===== config.mk =====
export PLATFORM = ihp-sg13g2
export DESIGN_NAME = scct_irq_master
export DESIGN_NICKNAME = d
export VERILOG_FILES = /design/src/rtl/scct_irq_master.sv
export SDC_FILE = /design/constraint.sdc
export NUM_CORES = 1
export LEC_CHECK = 0
export BUFFER_PORTS_ARGS = -buffer_cell sg13g2_buf_2
export CAP_MARGIN = 40
export CORE_ASPECT_RATIO = 0.9
export CORE_UTILIZATION = 50
export CTS_BUF_LIST = sg13g2_buf_4 sg13g2_buf_8 sg13g2_buf_16
export DETAILED_ROUTE_END_ITERATION = 12
export PLACE_DENSITY = 0.72
export SETUP_SLACK_MARGIN = 0.15
export SKIP_CTS_REPAIR_TIMING = 1
export SLEW_MARGIN = 20
export SYNTH_ARGS = -nofsm -noshare
export SYNTH_HDL_FRONTEND = slang
export SYNTH_SLANG_ARGS = --single-unit

===== constraint.sdc =====
create_clock -name clk -period 1.9 [get_ports clk]
set_clock_uncertainty 0.2 [all_clocks]
set_input_delay 0.19 -clock clk [delete_from_list [all_inputs] [get_ports clk]]
set_output_delay 0.19 -clock clk [all_outputs]
set_load 0.02 [all_outputs]

===== src/rtl/scct_irq_master.sv =====
// scct interrupt service initiator: enables IE at init, then on irq reads IS, acks channels lowest-first, queues {ch, ts} events.
// Latency: irq registered (1 cycle), IS readback after RD_LAT, one event per PUSH/ACK pair (2 cycles per channel).
// Backpressure: a full event FIFO parks the FSM in PUSH without acking, so pending channels stay pending in scct.

`ifndef SCCT_N_CHANNELS
`define SCCT_N_CHANNELS 8
`endif
`ifndef SCCT_CH_IS
`define SCCT_CH_IS 5'h04
`endif
`ifndef SCCT_CH_IE
`define SCCT_CH_IE 5'h05
`endif

// Generic first-word fall-through FIFO.
// Latency: write visible at rd_dat the cycle after wr_vld.
// Backpressure: caller must not push when full unless popping in the same cycle.
module scct_evt_fifo #(
    parameter int W     = 8,
    parameter int DEPTH = 4
) (
    input  logic         clk,
    input  logic         rst,
    input  logic         wr_vld,
    input  logic [W-1:0] wr_dat,
    input  logic         rd_rdy,
    output logic [W-1:0] rd_dat,
    output logic         full,
    output logic         empty
);
    localparam int AW = $clog2(DEPTH);
    localparam int PW = AW + 1;

    logic [W-1:0]  mem_q [DEPTH];
    logic [PW-1:0] wr_ptr_q, wr_ptr_d;
    logic [PW-1:0] rd_ptr_q, rd_ptr_d;

    always_comb begin
        empty    = (wr_ptr_q == rd_ptr_q);
        full     = (wr_ptr_q[AW] != rd_ptr_q[AW]) && (wr_ptr_q[AW-1:0] == rd_ptr_q[AW-1:0]);
        wr_ptr_d = wr_ptr_q + PW'(wr_vld);
        rd_ptr_d = rd_ptr_q + PW'(rd_rdy);
        rd_dat   = mem_q[rd_ptr_q[AW-1:0]];
    end

    always_ff @(posedge clk) begin
        if (rst) begin
            wr_ptr_q <= '0;
            rd_ptr_q <= '0;
        end else begin
            wr_ptr_q <= wr_ptr_d;
            rd_ptr_q <= rd_ptr_d;
        end
    end

    always_ff @(posedge clk) begin
        if (wr_vld) mem_q[wr_ptr_q[AW-1:0]] <= wr_dat;
    end
endmodule

module scct_irq_master #(
    parameter int              N_CH       = `SCCT_N_CHANNELS,
    parameter int              CH_W       = 3,
    parameter int              TS_W       = 16,
    parameter int              FIFO_DEPTH = 4,
    parameter int              RD_LAT     = 1,
    parameter logic [4:0]      ADDR_IS    = `SCCT_CH_IS,
    parameter logic [4:0]      ADDR_IE    = `SCCT_CH_IE,
    parameter logic [N_CH-1:0] IE_MASK    = {N_CH{1'b1}}
) (
    input  logic                 clk,
    input  logic                 rst,
    output logic [4:0]           address,
    output logic                 read,
    input  logic [31:0]          readdata,
    output logic [31:0]          writedata,
    output logic                 write,
    input  logic                 irq,
    output logic                 evt_valid,
    input  logic                 evt_ready,
    output logic [CH_W+TS_W-1:0] evt_data,
    output logic                 busy
);
    typedef enum logic [2:0] {
        S_INIT, S_IDLE, S_RD_IS, S_WAIT, S_DECIDE, S_PUSH, S_ACK
    } state_t;

    typedef struct packed {
        logic [CH_W-1:0] ch;
        logic [TS_W-1:0] ts;
    } evt_t;

    localparam int               LAT_W   = $clog2(RD_LAT + 1);
    localparam logic [LAT_W-1:0] LAT_MAX = LAT_W'(RD_LAT);

    state_t            state_q, state_d;
    logic [LAT_W-1:0]  lat_q, lat_d;
    logic [N_CH-1:0]   is_q, is_d;
    logic [TS_W-1:0]   ts_q, ts_d;
    logic              irq_q;
    logic [4:0]        address_q, address_d;
    logic [31:0]       writedata_q, writedata_d;

    logic [CH_W-1:0]   ch;
    logic [N_CH-1:0]   ch_bit;
    logic              evt_push, evt_pop, fifo_full, fifo_empty;
    evt_t              evt_in, evt_out;
    logic              unused_rd;

    // Bits of readdata at and above N_CH are deliberately dropped.
    assign unused_rd = ^readdata;

    // Lowest set bit of the latched status wins.
    always_comb begin
        ch = '0;
        for (int i = N_CH - 1; i >= 0; i--) begin
            if (is_q[i]) ch = CH_W'(i);
        end
        ch_bit = N_CH'(1) << ch;
    end

    always_ff @(posedge clk) begin
        if (rst) begin
            state_q     <= S_INIT;
            lat_q       <= '0;
            is_q        <= '0;
            ts_q        <= '0;
            irq_q       <= 1'b0;
            address_q   <= '0;
            writedata_q <= '0;
        end else begin
            state_q     <= state_d;
            lat_q       <= lat_d;
            is_q        <= is_d;
            ts_q        <= ts_d;
            irq_q       <= irq;
            address_q   <= address_d;
            writedata_q <= writedata_d;
        end
    end

    always_comb begin
        state_d = state_q;
        lat_d   = lat_q;
        is_d    = is_q;
        ts_d    = ts_q + TS_W'(1);
        case (state_q)
            S_INIT:  state_d = S_IDLE;
            S_IDLE:  if (irq_q) state_d = S_RD_IS;
            S_RD_IS: begin
                state_d = S_WAIT;
                lat_d   = LAT_W'(1);
            end
            S_WAIT: begin
                if (lat_q == LAT_MAX) begin
                    is_d    = readdata[N_CH-1:0];
                    state_d = S_DECIDE;
                end else begin
                    lat_d = lat_q + LAT_W'(1);
                end
            end
            S_DECIDE: state_d = (is_q == '0) ? S_IDLE : S_PUSH;
            S_PUSH:   if (evt_push) state_d = S_ACK;
            S_ACK: begin
                // Drain the latched status before re-reading for late arrivals.
                is_d    = is_q & ~ch_bit;
                state_d = (is_d != '0) ? S_PUSH : S_RD_IS;
            end
            default:  state_d = S_INIT;
        endcase
    end

    // Strobes are gated by rst so nothing reaches the bus while reset is held.
    always_comb begin
        read        = 1'b0;
        write       = 1'b0;
        address_d   = address_q;
        writedata_d = writedata_q;
        if (!rst) begin
            case (state_q)
                S_INIT: begin
                    write       = 1'b1;
                    address_d   = ADDR_IE;
                    writedata_d = 32'(IE_MASK);
                end
                S_RD_IS: begin
                    read      = 1'b1;
                    address_d = ADDR_IS;
                end
                S_ACK: begin
                    write       = 1'b1;
                    address_d   = ADDR_IS;
                    writedata_d = 32'b1 << ch;
                end
                default: ;
            endcase
        end
        address   = address_d;
        writedata = writedata_d;
        busy      = (state_q != S_IDLE);
        evt_valid = !fifo_empty;
        evt_pop   = evt_valid && evt_ready;
        evt_push  = !rst && (state_q == S_PUSH) && (!fifo_full || evt_pop);
        evt_in    = '{ch: ch, ts: ts_q};
        evt_data  = evt_out;
    end

    scct_evt_fifo #(
        .W     ($bits(evt_t)),
        .DEPTH (FIFO_DEPTH)
    ) u_fifo (
        .clk    (clk),
        .rst    (rst),
        .wr_vld (evt_push),
        .wr_dat (evt_in),
        .rd_rdy (evt_pop),
        .rd_dat (evt_out),
        .full   (fifo_full),
        .empty  (fifo_empty)
    );
endmodule

# Yosys cells after proc, flatten, opt, wreduce, memory -nomap -nowiden
# Memories as Yosys holds them, arrays and structs flattened. A register that Yosys moved wholly into a read port is not among the register bits.
# Cells that the tools add are included.
[word_totals]
regBits = 72
ram_bits = 76
input_bits = 36
output_inout_bits = 60
word_cells = 77
n_memories = 1
[memory_table]
columns = ["memory", "words", "width", "rd", "rd_ports_with_merged_regs", "wr", "line_no", "source"]
rows = [
  ["u_fifo.mem_q", 4, 19, 1, 1, 1, "34", "logic [W-1:0] mem_q [DEPTH];"],
]
[op_classes]
add_sub_neg = 4
eq_ne = 13
shifts = 2
n_mux = 29
bitwise = 2
n_reduce_logical = 17
[op_table]
columns = ["operator", "n"]
rows = [
  ["one-hot mux 32 bit (2 select lines)", 1],
  ["2-to-1 mux 3 bit", 13],
  ["2-to-1 mux 32 bit", 1],
  ["left shift 1 x 3 -> 32 bit, first input constant", 1],
  ["one-hot mux 3 bit (7 select lines)", 1],
  ["adder 16 x 1 -> 16 bit, second input constant", 1],
  ["one-hot mux 8 bit (2 select lines)", 1],
  ["one-hot mux 5 bit (2 select lines)", 1],
  ["equality test 3 bit, second input constant", 3],
  ["bitwise AND 8 bit", 1],
  ["logical NOT 8 bit", 1],
  ["2-to-1 mux 8 bit", 1],
  ["inverter 8 bit", 1],
  ["nonzero test 8 bit", 1],
  ["left shift 1 x 3 -> 8 bit, first input constant", 1],
  ["2-to-1 mux 1 bit", 7],
  ["adder 3 x 1 -> 3 bit", 2],
  ["equality test 3 x 2 -> 1 bit, second input constant", 2],
  ["2-to-1 mux 5 bit", 1],
  ["logical AND 1 bit", 4],
  ["inequality test 2 bit, second input constant", 2],
  ["nonzero test 2 bit", 2],
  ["OR reduction 2 bit", 2],
  ["equality test 3 x 1 -> 1 bit, second input constant", 1],
  ["other kinds (13)", 15],
]

# Logic depth before layout (Yosys ltp)
# Gate-level depths: netlist of run 1.
[depth]
depth_word = 14
depth_mapped = 9
ltp_nobuf = 5

# By module
# A second synthesis of run 1 with hierarchy kept.
[unflattened]
hier_cells = 565
hier_area_um2 = 12493.7
[modules_own_cells]
columns = ["module", "instances", "cells_per_inst", "area_each_um2", "seq_area_each_um2"]
rows = [
  ["scct_evt_fifo", 1, 217, 6666.1, 4017.1],
  ["scct_irq_master", 1, 348, 5827.6, 3233.3],
]

# Least setup slack after synthesis of run 1
# OpenSTA, ideal clock, no wires.
[synth_timing]
path_kind = "register to register"
start = "reg is_q[0]"
end = "reg writedata_q[7]"
setup_ns = 0.125
arrival_ns = 1.118
required_time_ns = 1.575
slack_ns = 0.458
stages_incl_launch_ff = 7
path_buffers = 1
synth_period_minus_slack_ns = 1.442
path_cell_list = "dfrbpq_1 > buf_2 > or4_1 > a21oi_2 > nand4_1 > a22oi_1 > nor2b_1"
[synth_via]
elab_chain_cells = 4
[synth_lines]
columns = ["item", "line_no", "source"]
rows = [
  ["start, declared", "98", "logic [N_CH-1:0] is_q, is_d;"],
  ["start signal, assigned", "134", "is_q <= is_d;"],
  ["2-to-1 mux 3 bit", "117", "if (is_q[i]) ch = CH_W'(i);"],
  ["left shift 1 x 3 -> 32 bit", "193", "writedata_d = 32'b1 << ch;"],
  ["one-hot mux 32 bit (2 select lines)", "180", "case (state_q)"],
  ["2-to-1 mux 32 bit", "179", "if (!rst) begin"],
  ["via writedata[7]", "76", "output logic [31:0] writedata,"],
  ["end signal, assigned", "138", "writedata_q <= writedata_d;"],
  ["end, declared", "102", "logic [31:0] writedata_q, writedata_d;"],
]
# The timed path passes the listed nets, and every way through them passes these cells.
# A chain may end at the register's enable or synchronous reset.

# Final worst setup path of run 1
[layout_timing]
start = "reg is_q[6]"
end = "out writedata[3]"
[layout_via]
elab_chain_cells = 10
[layout_lines]
columns = ["item", "line_no"]
rows = [
  ["2-to-1 mux 3 bit (7 in a row)", "117"],
  ["left shift 1 x 3 -> 32 bit", "193"],
  ["one-hot mux 32 bit (2 select lines)", "180"],
  ["2-to-1 mux 32 bit", "179"],
  ["end, declared", "76"],
]
# Every way passes these cells.

==> results.py, run 1 <==
metrics = {
    "status": {
        "status": "complete, but fails checks",
        "violations": "max-fanout violations",
    },
    "finish": {
        "design_area_mm2": 0.0166,
        "diodes": 0,
        "seq_area_mm2": 0.00727,
        "final_common_cell": "tiehi",
        "area_growth_syn_to_layout_pct": 30.3,
        "mostFrequentLayoutCells": "148 x tiehi, 138 x dfrbpq_1, 82 x buf_2",
        "n_fill_cell": 1084,
        "layout.nets": 951,
        "final_layout_size_suffix_gt1_share_pct": 19.6,
        "multiInputGateArea_mm2": 0.00483,
    },
    "grt": {
        "grt_pass1_vias": 5131,
        "grt_pass1_wl_um": 33400,
        "grtUsageTotal_pct": 7.66,
        "grt_overflow_total": 0,
        "grt_max_degree": 17,
        "antenna_found_initial": 0,
    },
    "synth": {
        "syn_inst": 596,
        "yosysUniqueCellTypes": 36,
        "syn_area_per_cell_um2": 21.4,
        "ys_seq_area_share_pct": 56.9,
        "yosysWarnings": 1,
        "synth-seq-cells": 148,
        "syn_area_mm2": 0.0127,
    },
    "floorplan": {
        "start_util_pct": 51.6,
        "die_area_mm2": 0.0379,
        "rows": 39,
        "tap_cells": 0,
        "dieWidth_um": 203,
        "core_area_mm2": 0.0247,
        "io_pins": 96,
        "die_h_um": 186,
    },
    "min_path": {
        "hold_path_class": "register to register",
        "whs_path_depth": 1,
        "worstHoldStart": "writedata_q[28]",
        "hold_end": "writedata_q[28]",
    },
    "sta": {
        "timing.hold.ws_ps": 67.2,
        "drv_fanout": 1,
        "timing.final.crit_share_pct": 97.7,
        "tightest_slew_ps": 331,
        "fmaxAchievable_ghz": 0.539,
        "finalHoldViolCount": 0,
        "period_needed_ps": 1860,
        "slew-limit-headroom_pct": 86.8,
        "slew_violations": 0,
        "layout_setup_ws_ps": 44.1,
        "tns_ps": 0,
        "grt_setup_unrepaired": "yes",
        "finalSetupViolations": 0,
    },
    "routing": {
        "wl_metal2_um": 12300,
        "wl_um": 22800,
        "wl_metal4_um": 989,
        "wl_metal3_um": 9510,
        "ant_nets": 0,
        "vias_per_cell": 5.60,
        "wl_per_cell_um": 24.6,
        "drtPass1Iterations": 4,
        "drc": 0,
        "vias": 5182,
        "drt_iter0_drc": 292,
    },
    "setup_path": {
        "cp_max_fo": 6,
        "path_class": "register to output pin",
        "critical_path_arrival_ps": 1470,
        "crit_path_end_kind": "output pin",
        "r2r-start": "is_q[3]",
        "worst-endpoint-required_ps": 1510,
        "r2r_end": "state_q[1]",
        "reg2reg_setup_slack_ps": 250,
        "startpoint_type": "register",
        "r2r_cells": 8,
    },
    "cts": {
        "path_clk_slew_ps": 20,
        "cts_buffers": 49,
        "clkSinkCount": 148,
        "cts.path.max_buffers": 3,
        "cts.htree.levels": 5,
        "cts_tree": "done",
        "root_buffer": "buf_8",
        "insertion_delay_ps": 370,
    },
    "power": {
        "ir_drop_uv": 5680,
        "p_leak_nw": 640,
        "pwr_density_cell_mw_per_mm2": 496,
        "total_power_mw": 8.22,
    },
    "place": {
        "post-dp-hpwl_um": 15500,
        "gp_congestion": 0.518,
        "place_ws_ps": 213,
        "placed_area_mm2": 0.0142,
        "io_buffers": 71,
    },
    "run": {
        "cap_violations": 0,
    },
}
synthesized netlist by cell type (all sizes together):
library cell,number,area [um^2]
a21o,1,12.7
a21oi,25,232
a221oi,6,87.1
a22oi,12,130
and2,59,535
and3,2,25.4
and4,3,43.5
buf,57,606
dfrbpq,148,7250
inv,19,103
mux2,74,1350
mux4,19,724
nand2,18,131
nand2b,9,81.6
nand3,14,127
nand3b,5,63.5
nand4,6,65.3
nor2,47,352
nor2b,7,63.5
nor3,9,81.6
nor4,4,65.3
o21ai,21,191
or2,5,45.4
or3,1,12.7
or4,2,29.0
tiehi,1,7.26
xnor2,7,102
xor2,15,218
worst max-delay path, cell delays in order (launching register included):
cell and delay [ps]:
dfrbpq_2 220, nand2b_1 130, a221oi_1 210, buf_2 150, and3_2 170, a22oi_1 70, nand2_1 50, buf_2 100
through the flow:
| step | instances | util, % |
|---|---|---|
| after floorplan | 743 | - |
| after global placement | 807 | 57.6 |
| after detailed placement | 807 | 57.6 |
| after CTS | 868 | 64.0 |
| after global routing | 925 | 67.2 |
| final | 925 | 67.2 |
layout make-up:
type                       instances  area share [%]
tie                              148            6.47
clock inverter                    12           0.394
multi-input combinational        371            29.1
clock buffer                      49            9.07
inverter                          19           0.634
timing repair buffer             178            10.5
sequential                       148            43.8
worst max-delay path by stage:
stage | start | endpoint | slack (ps) | cells past startpoint
6_report | is_q[6] | writedata[3] | 40 | 7
5_1_grt | is_q[4] | writedata[4] | -40 | 7
3_5_place_dp | u_fifo.wr_ptr_q[0] | u_fifo.mem_q[1][2] | 210 | 6
4_1_cts | is_q[3] | writedata[7] | -120 | 6
2_1_floorplan | is_q[0] | writedata_q[7] | 460 | 6
3_3_place_gp | u_fifo.wr_ptr_q[0] | u_fifo.mem_q[1][2] | 270 | 6
state kept, by name (all words and copies together) (netlist names):
name / flops
address_q: 5
writedata_q: 32
u_fifo.rd_ptr_q: 3
lat_q: 1
u_fifo.wr_ptr_q: 3
ts_q: 16
u_fifo.mem_q: 76
is_q: 8
irq_q: 1
state_q: 3
kinds of logic (layout without fill, tap and decap cells):
logic type      count (synthesis)  count (layout)  share of synthesized area, %
mux                            93              93                          16.3
buf+inv                        76             258                          5.57
simple gates                  191             191                          13.5
compound gates                 65              65                          5.13
flops                         148             148                          56.9
xor+xnor                       22              22                          2.51
other cells                     1             148                        0.0570
power breakdown:
part / internal [mW] / switching, mW
combinational: 0.125 / 0.174
sequential: 4.28 / 0.0206
clock: 2.51 / 1.11
total: 6.92 / 1.30
per-layer routing:
metal / global-route usage, % / part of all wire [%] / up-vias
Metal5: 0 / 0.022 / -
Metal4: 0.146 / 4.3 / 2
Metal3: 12.0 / 42 / 164
Metal2: 19.4 / 54 / 2320
Metal1: - / - / 2696
No activity file was read; power rests on OpenSTA's default activity.
==> run 2, diff against run 1 <==
PLACE_DENSITY = 0.7   (was 0.72)
==> results.py, run 2 (same netlist as run 1, synthesis figures left out) <==
metrics = {
    "cts": {
        "cts_buffers": 49,
        "clkSinkCount": 148,
        "cts.htree.levels": 5,
        "path_clk_slew_ps": 30,
        "cts.path.max_buffers": 3,
        "insertion_delay_ps": 370,
        "cts_tree": "done",
        "root_buffer": "buf_8",
    },
    "finish": {
        "n_fill_cell": 1138,
        "layout.nets": 947,
        "largest_reg_flops": 76,
        "final_common_cell": "tiehi",
        "diodes": 0,
        "mostFrequentLayoutCells": "148 x tiehi, 140 x dfrbpq_1, 84 x buf_2",
        "final_util_pct": 66.6,
        "finalNonFillerCells": 921,
        "area_growth_syn_to_layout_pct": 29.1,
        "final_layout_size_suffix_gt1_share_pct": 18.3,
    },
    "grt": {
        "grt_pass1_vias": 5203,
        "grt_pass1_wl_um": 33900,
        "grt_overflow_total": 0,
        "grt_max_degree": 17,
        "grtUsageTotal_pct": 7.76,
        "antenna_found_initial": 0,
    },
    "sta": {
        "slew_violations": 0,
        "tightest_slew_ps": 398,
        "finalSetupViolations": 0,
        "period_needed_ps": 1840,
        "timing.final.crit_share_pct": 96.6,
        "finalHoldViolCount": 0,
        "fmaxAchievable_ghz": 0.545,
        "slew-limit-headroom_pct": 84.1,
        "drv_fanout": 1,
        "grt_setup_unrepaired": "yes",
    },
    "power": {
        "pwr_density_cell_mw_per_mm2": 498,
        "ir_drop_uv": 6510,
        "p_leak_nw": 634,
    },
    "routing": {
        "drtPass1Iterations": 5,
        "wl_per_cell_um": 24.1,
        "drc": 0,
        "vias_per_cell": 5.56,
        "drt_iter0_drc": 269,
        "ant_nets": 0,
        "wl_um": 22200,
        "vias": 5124,
    },
    "floorplan": {
        "die_area_mm2": 0.0379,
        "dieWidth_um": 203,
        "core_area_mm2": 0.0247,
        "io_pins": 96,
        "rows": 39,
        "tap_cells": 0,
        "start_util_pct": 51.6,
        "die_h_um": 186,
    },
    "setup_path": {
        "slowest_stage": "o21ai_1",
        "crit_path_end_kind": "output pin",
        "crit_path_max_incr_delay_ps": 220,
        "startpoint_type": "register",
        "path_class": "register to output pin",
        "crit_chain": "or2_1 -> o21ai_1 -> buf_1 -> and3_2 -> a22oi_1 -> nand2_1 -> buf_2",
        "worst-endpoint-required_ps": 1510,
        "cp_max_fo": 6,
        "critical_path_arrival_ps": 1450,
    },
    "run": {
        "cap_violations": 0,
    },
    "place": {
        "post-dp-hpwl_um": 15800,
        "io_buffers": 71,
        "dpl.cell_count": 806,
        "gp_congestion": 0.487,
    },
    "status": {
        "violations": "max-fanout violations",
        "status": "complete, but fails checks",
    },
    "min_path": {
        "hold_path_class": "primary input to register",
    },
}
==> run 2: changes by cell type in the layout (fill, tap and decap cells not counted), sizes merged <==
cell | before | now
buf | 213 | 211
dlygate4sd3 | 14 | 12
==> run 2: power breakdown <==
| group | internal, mW | switching (mW) |
|---|---|---|
| logic | 0.123 | 0.171 |
| clock network | 2.51 | 1.07 |
| registers | 4.28 | 0.0193 |
==> run 2: stage by stage <==
step,worst slack (ps),hold WS [ps],power (mW),setup TNS [ps],area (um^2)
after CTS,-171,-242,8.17,-3740,15800
after detailed placement,227,65.0,4.58,0,14200
after global routing,-15.7,17.8,8.41,-15.7,16400
after floorplan,458,53.4,4.51,0,13800
final,64.6,7.47,8.18,0,16400
after global placement,234,62.7,4.57,0,14200
==> run 2: path summary, 6_finish.rpt <==
kind	startpoint	end	slack (ps)	depth (start not counted)
worst max-delay path	is_q[4]	writedata[3]	60	7
worst min-delay path	rst	irq_q	7	3
worst max register to register	u_fifo.wr_ptr_q[0]	u_fifo.mem_q[3][0]	280	6
worst min register to register	writedata_q[16]	writedata_q[16]	70	1
==> run 2: per-layer routing <==
metal   GRT usage [%]  routed length (um)  up-vias
Metal5              0                   0        -
Metal2           19.4               11900     2290
Metal3           12.4                9520      149
Metal1              -                   -     2685
Metal4          0.146                 753        0
==> run 2: layout make-up <==
class | instances | area [um^2] | area share (%)
sequential | 148 | 7260 | 44.2
timing repair buffer | 174 | 1630 | 9.89
clock buffer | 49 | 1500 | 9.15
multi-input combinational | 371 | 4800 | 29.2
clock inverter | 12 | 65.3 | 0.397
inverter | 19 | 103 | 0.629
tie | 148 | 1070 | 6.53
==> run 2: worst max-delay path: cells and delay by family, from the launching register on <==
kind	cells	cell delay, ps
simple gates	3	340
buf+inv	2	240
compound gates	2	290
flops	1	210
==> run 3, diff against run 2 <==
CORE_ASPECT_RATIO = 0.5   (was 0.9)
CORE_UTILIZATION = 40   (was 50)
PLACE_DENSITY = 0.58   (was 0.7)
==> results.py, run 3 (same netlist as run 1, synthesis figures left out) <==
metrics = {
    "status": {
        "status": "complete, but fails checks",
        "violations": "max-fanout violations",
    },
    "place": {
        "dpl.cell_count": 809,
        "gp_congestion": 0.495,
        "place_ws_ps": 226,
        "io_buffers": 71,
        "post-dp-hpwl_um": 15300,
        "placed_area_mm2": 0.0142,
    },
    "floorplan": {
        "core_area_mm2": 0.0314,
        "rows": 33,
        "io_pins": 96,
        "start_util_pct": 40.5,
        "die_h_um": 161,
        "die_area_mm2": 0.0463,
        "dieWidth_um": 287,
        "tap_cells": 0,
    },
    "cts": {
        "root_buffer": "buf_8",
        "cts_buffers": 49,
        "path_clk_slew_ps": 30,
        "cts_tree": "done",
        "insertion_delay_ps": 370,
        "cts.path.max_buffers": 3,
        "cts.htree.levels": 5,
        "clkSinkCount": 148,
    },
    "run": {
        "cap_violations": 0,
    },
    "sta": {
        "timing.final.crit_share_pct": 97.0,
        "finalHoldViolCount": 0,
        "tightest_slew_ps": 240,
        "layout_setup_ws_ps": 56.5,
        "slew_violations": 0,
        "drv_fanout": 1,
        "fmaxAchievable_ghz": 0.542,
        "slew-limit-headroom_pct": 90.4,
        "period_needed_ps": 1840,
        "finalSetupViolations": 0,
        "grt_setup_unrepaired": "yes",
    },
    "power": {
        "pwr_density_cell_mw_per_mm2": 498,
        "power_frac_comb_pct": 3.4,
        "p_sw_share_pct": 15.5,
        "switchingPower_mw": 1.26,
        "ir_drop_uv": 27300,
        "p_int_mw": 6.91,
        "p_clk_share_pct": 44.0,
        "p_leak_nw": 1050,
        "power_frac_seq_pct": 52.6,
    },
    "finish": {
        "largest_reg_flops": 76,
        "final_layout_size_suffix_gt1_share_pct": 19.5,
        "area_growth_syn_to_layout_pct": 28.7,
        "finalNonFillerCells": 912,
        "design_area_mm2": 0.0164,
        "final_common_cell": "tiehi",
        "n_fill_cell": 1712,
        "mostFrequentLayoutCells": "148 x tiehi, 137 x dfrbpq_1, 87 x buf_2",
        "diodes": 0,
        "layout.nets": 938,
    },
    "setup_path": {
        "crit_path_max_incr_delay_ps": 220,
        "slowest_stage": "o21ai_1",
        "crit_path_end_kind": "output pin",
        "crit_chain": "or2_1 -> o21ai_1 -> nand4_1 -> a22oi_1 -> buf_2",
        "critical_path_arrival_ps": 1450,
        "reg2reg_setup_slack_ps": 340,
        "startpoint_type": "register",
        "cp_max_fo": 5,
        "path_class": "register to output pin",
        "worst-endpoint-required_ps": 1510,
    },
    "routing": {
        "wl_metal3_um": 9000,
        "wl_metal4_um": 338,
        "drtPass1Iterations": 6,
        "wl_metal2_um": 11800,
        "vias_per_cell": 5.27,
        "drc": 0,
        "vias": 4802,
        "wl_um": 21100,
        "wl_per_cell_um": 23.1,
        "ant_nets": 0,
        "drt_iter0_drc": 197,
    },
    "grt": {
        "antenna_found_initial": 0,
        "grtUsageTotal_pct": 6.05,
        "grt_pass1_wl_um": 33000,
        "grt_max_degree": 17,
        "grt_overflow_total": 0,
        "grt_pass1_vias": 5061,
    },
    "min_path": {
        "hold_path_class": "primary input to register",
    },
}
[run 3: cell types whose count changed in the layout (fill, tap and decap cells not counted), sizes merged]
cell / change
dlygate4sd3: -1
buf: -8
[run 3: cell type report]
type / count / area, um^2 / area share [%]
timing repair buffer: 165 / 1550 / 9.49
clock inverter: 12 / 65.3 / 0.398
tie: 148 / 1070 / 6.55
inverter: 19 / 103 / 0.631
clock buffer: 49 / 1500 / 9.18
multi-input combinational: 371 / 4820 / 29.4
sequential: 148 / 7270 / 44.4
[run 3: metal layers]
metal / vias up / global-route usage (%) / part of all wire, %
Metal5: - / 0 / 0
Metal4: 0 / 0.0466 / 1.6
Metal3: 66 / 9.74 / 43
Metal2: 2081 / 14.9 / 56
Metal1: 2655 / - / -
[run 3: final timing paths]
path | startpoint | endpoint | cells after the start
max | is_q[5] | writedata[7] | 5
min | rst | u_fifo.wr_ptr_q[1] | 4
max reg2reg | u_fifo.rd_ptr_q[0] | u_fifo.mem_q[2][4] | 6
min reg2reg | address_q[1] | address_q[1] | 1
[run 3: critical path: cells and delay by family (launching register included)]
kind,cells,cell delay (ps)
DFF,1,190
AOI/OAI and AO/OA,2,410
and+or+nand+nor,2,340
buffers and inverters,1,150
[run 3: power groups by stage]
stage	combinational [mW]	sequential, mW	clock (mW)
after floorplan	0.185	4.32	0
after global placement	0.243	4.33	0
after detailed placement	0.245	4.33	0
after CTS	0.246	4.30	3.65
after global routing	0.314	4.30	3.81
final	0.280	4.30	3.59
[run 3: per-stage QoR]
stage	hold slack [ps]	setup TNS (ps)	util [%]	total power [mW]
4_1_cts	-244	-1050	50.2	8.20
5_1_grt	30.5	-21.5	52.1	8.43
6_report	10.6	0	52.1	8.17
3_5_place_dp	62.7	0	45.2	4.58
2_1_floorplan	53.4	0	-	4.51
3_3_place_gp	62.2	0	45.2	4.57
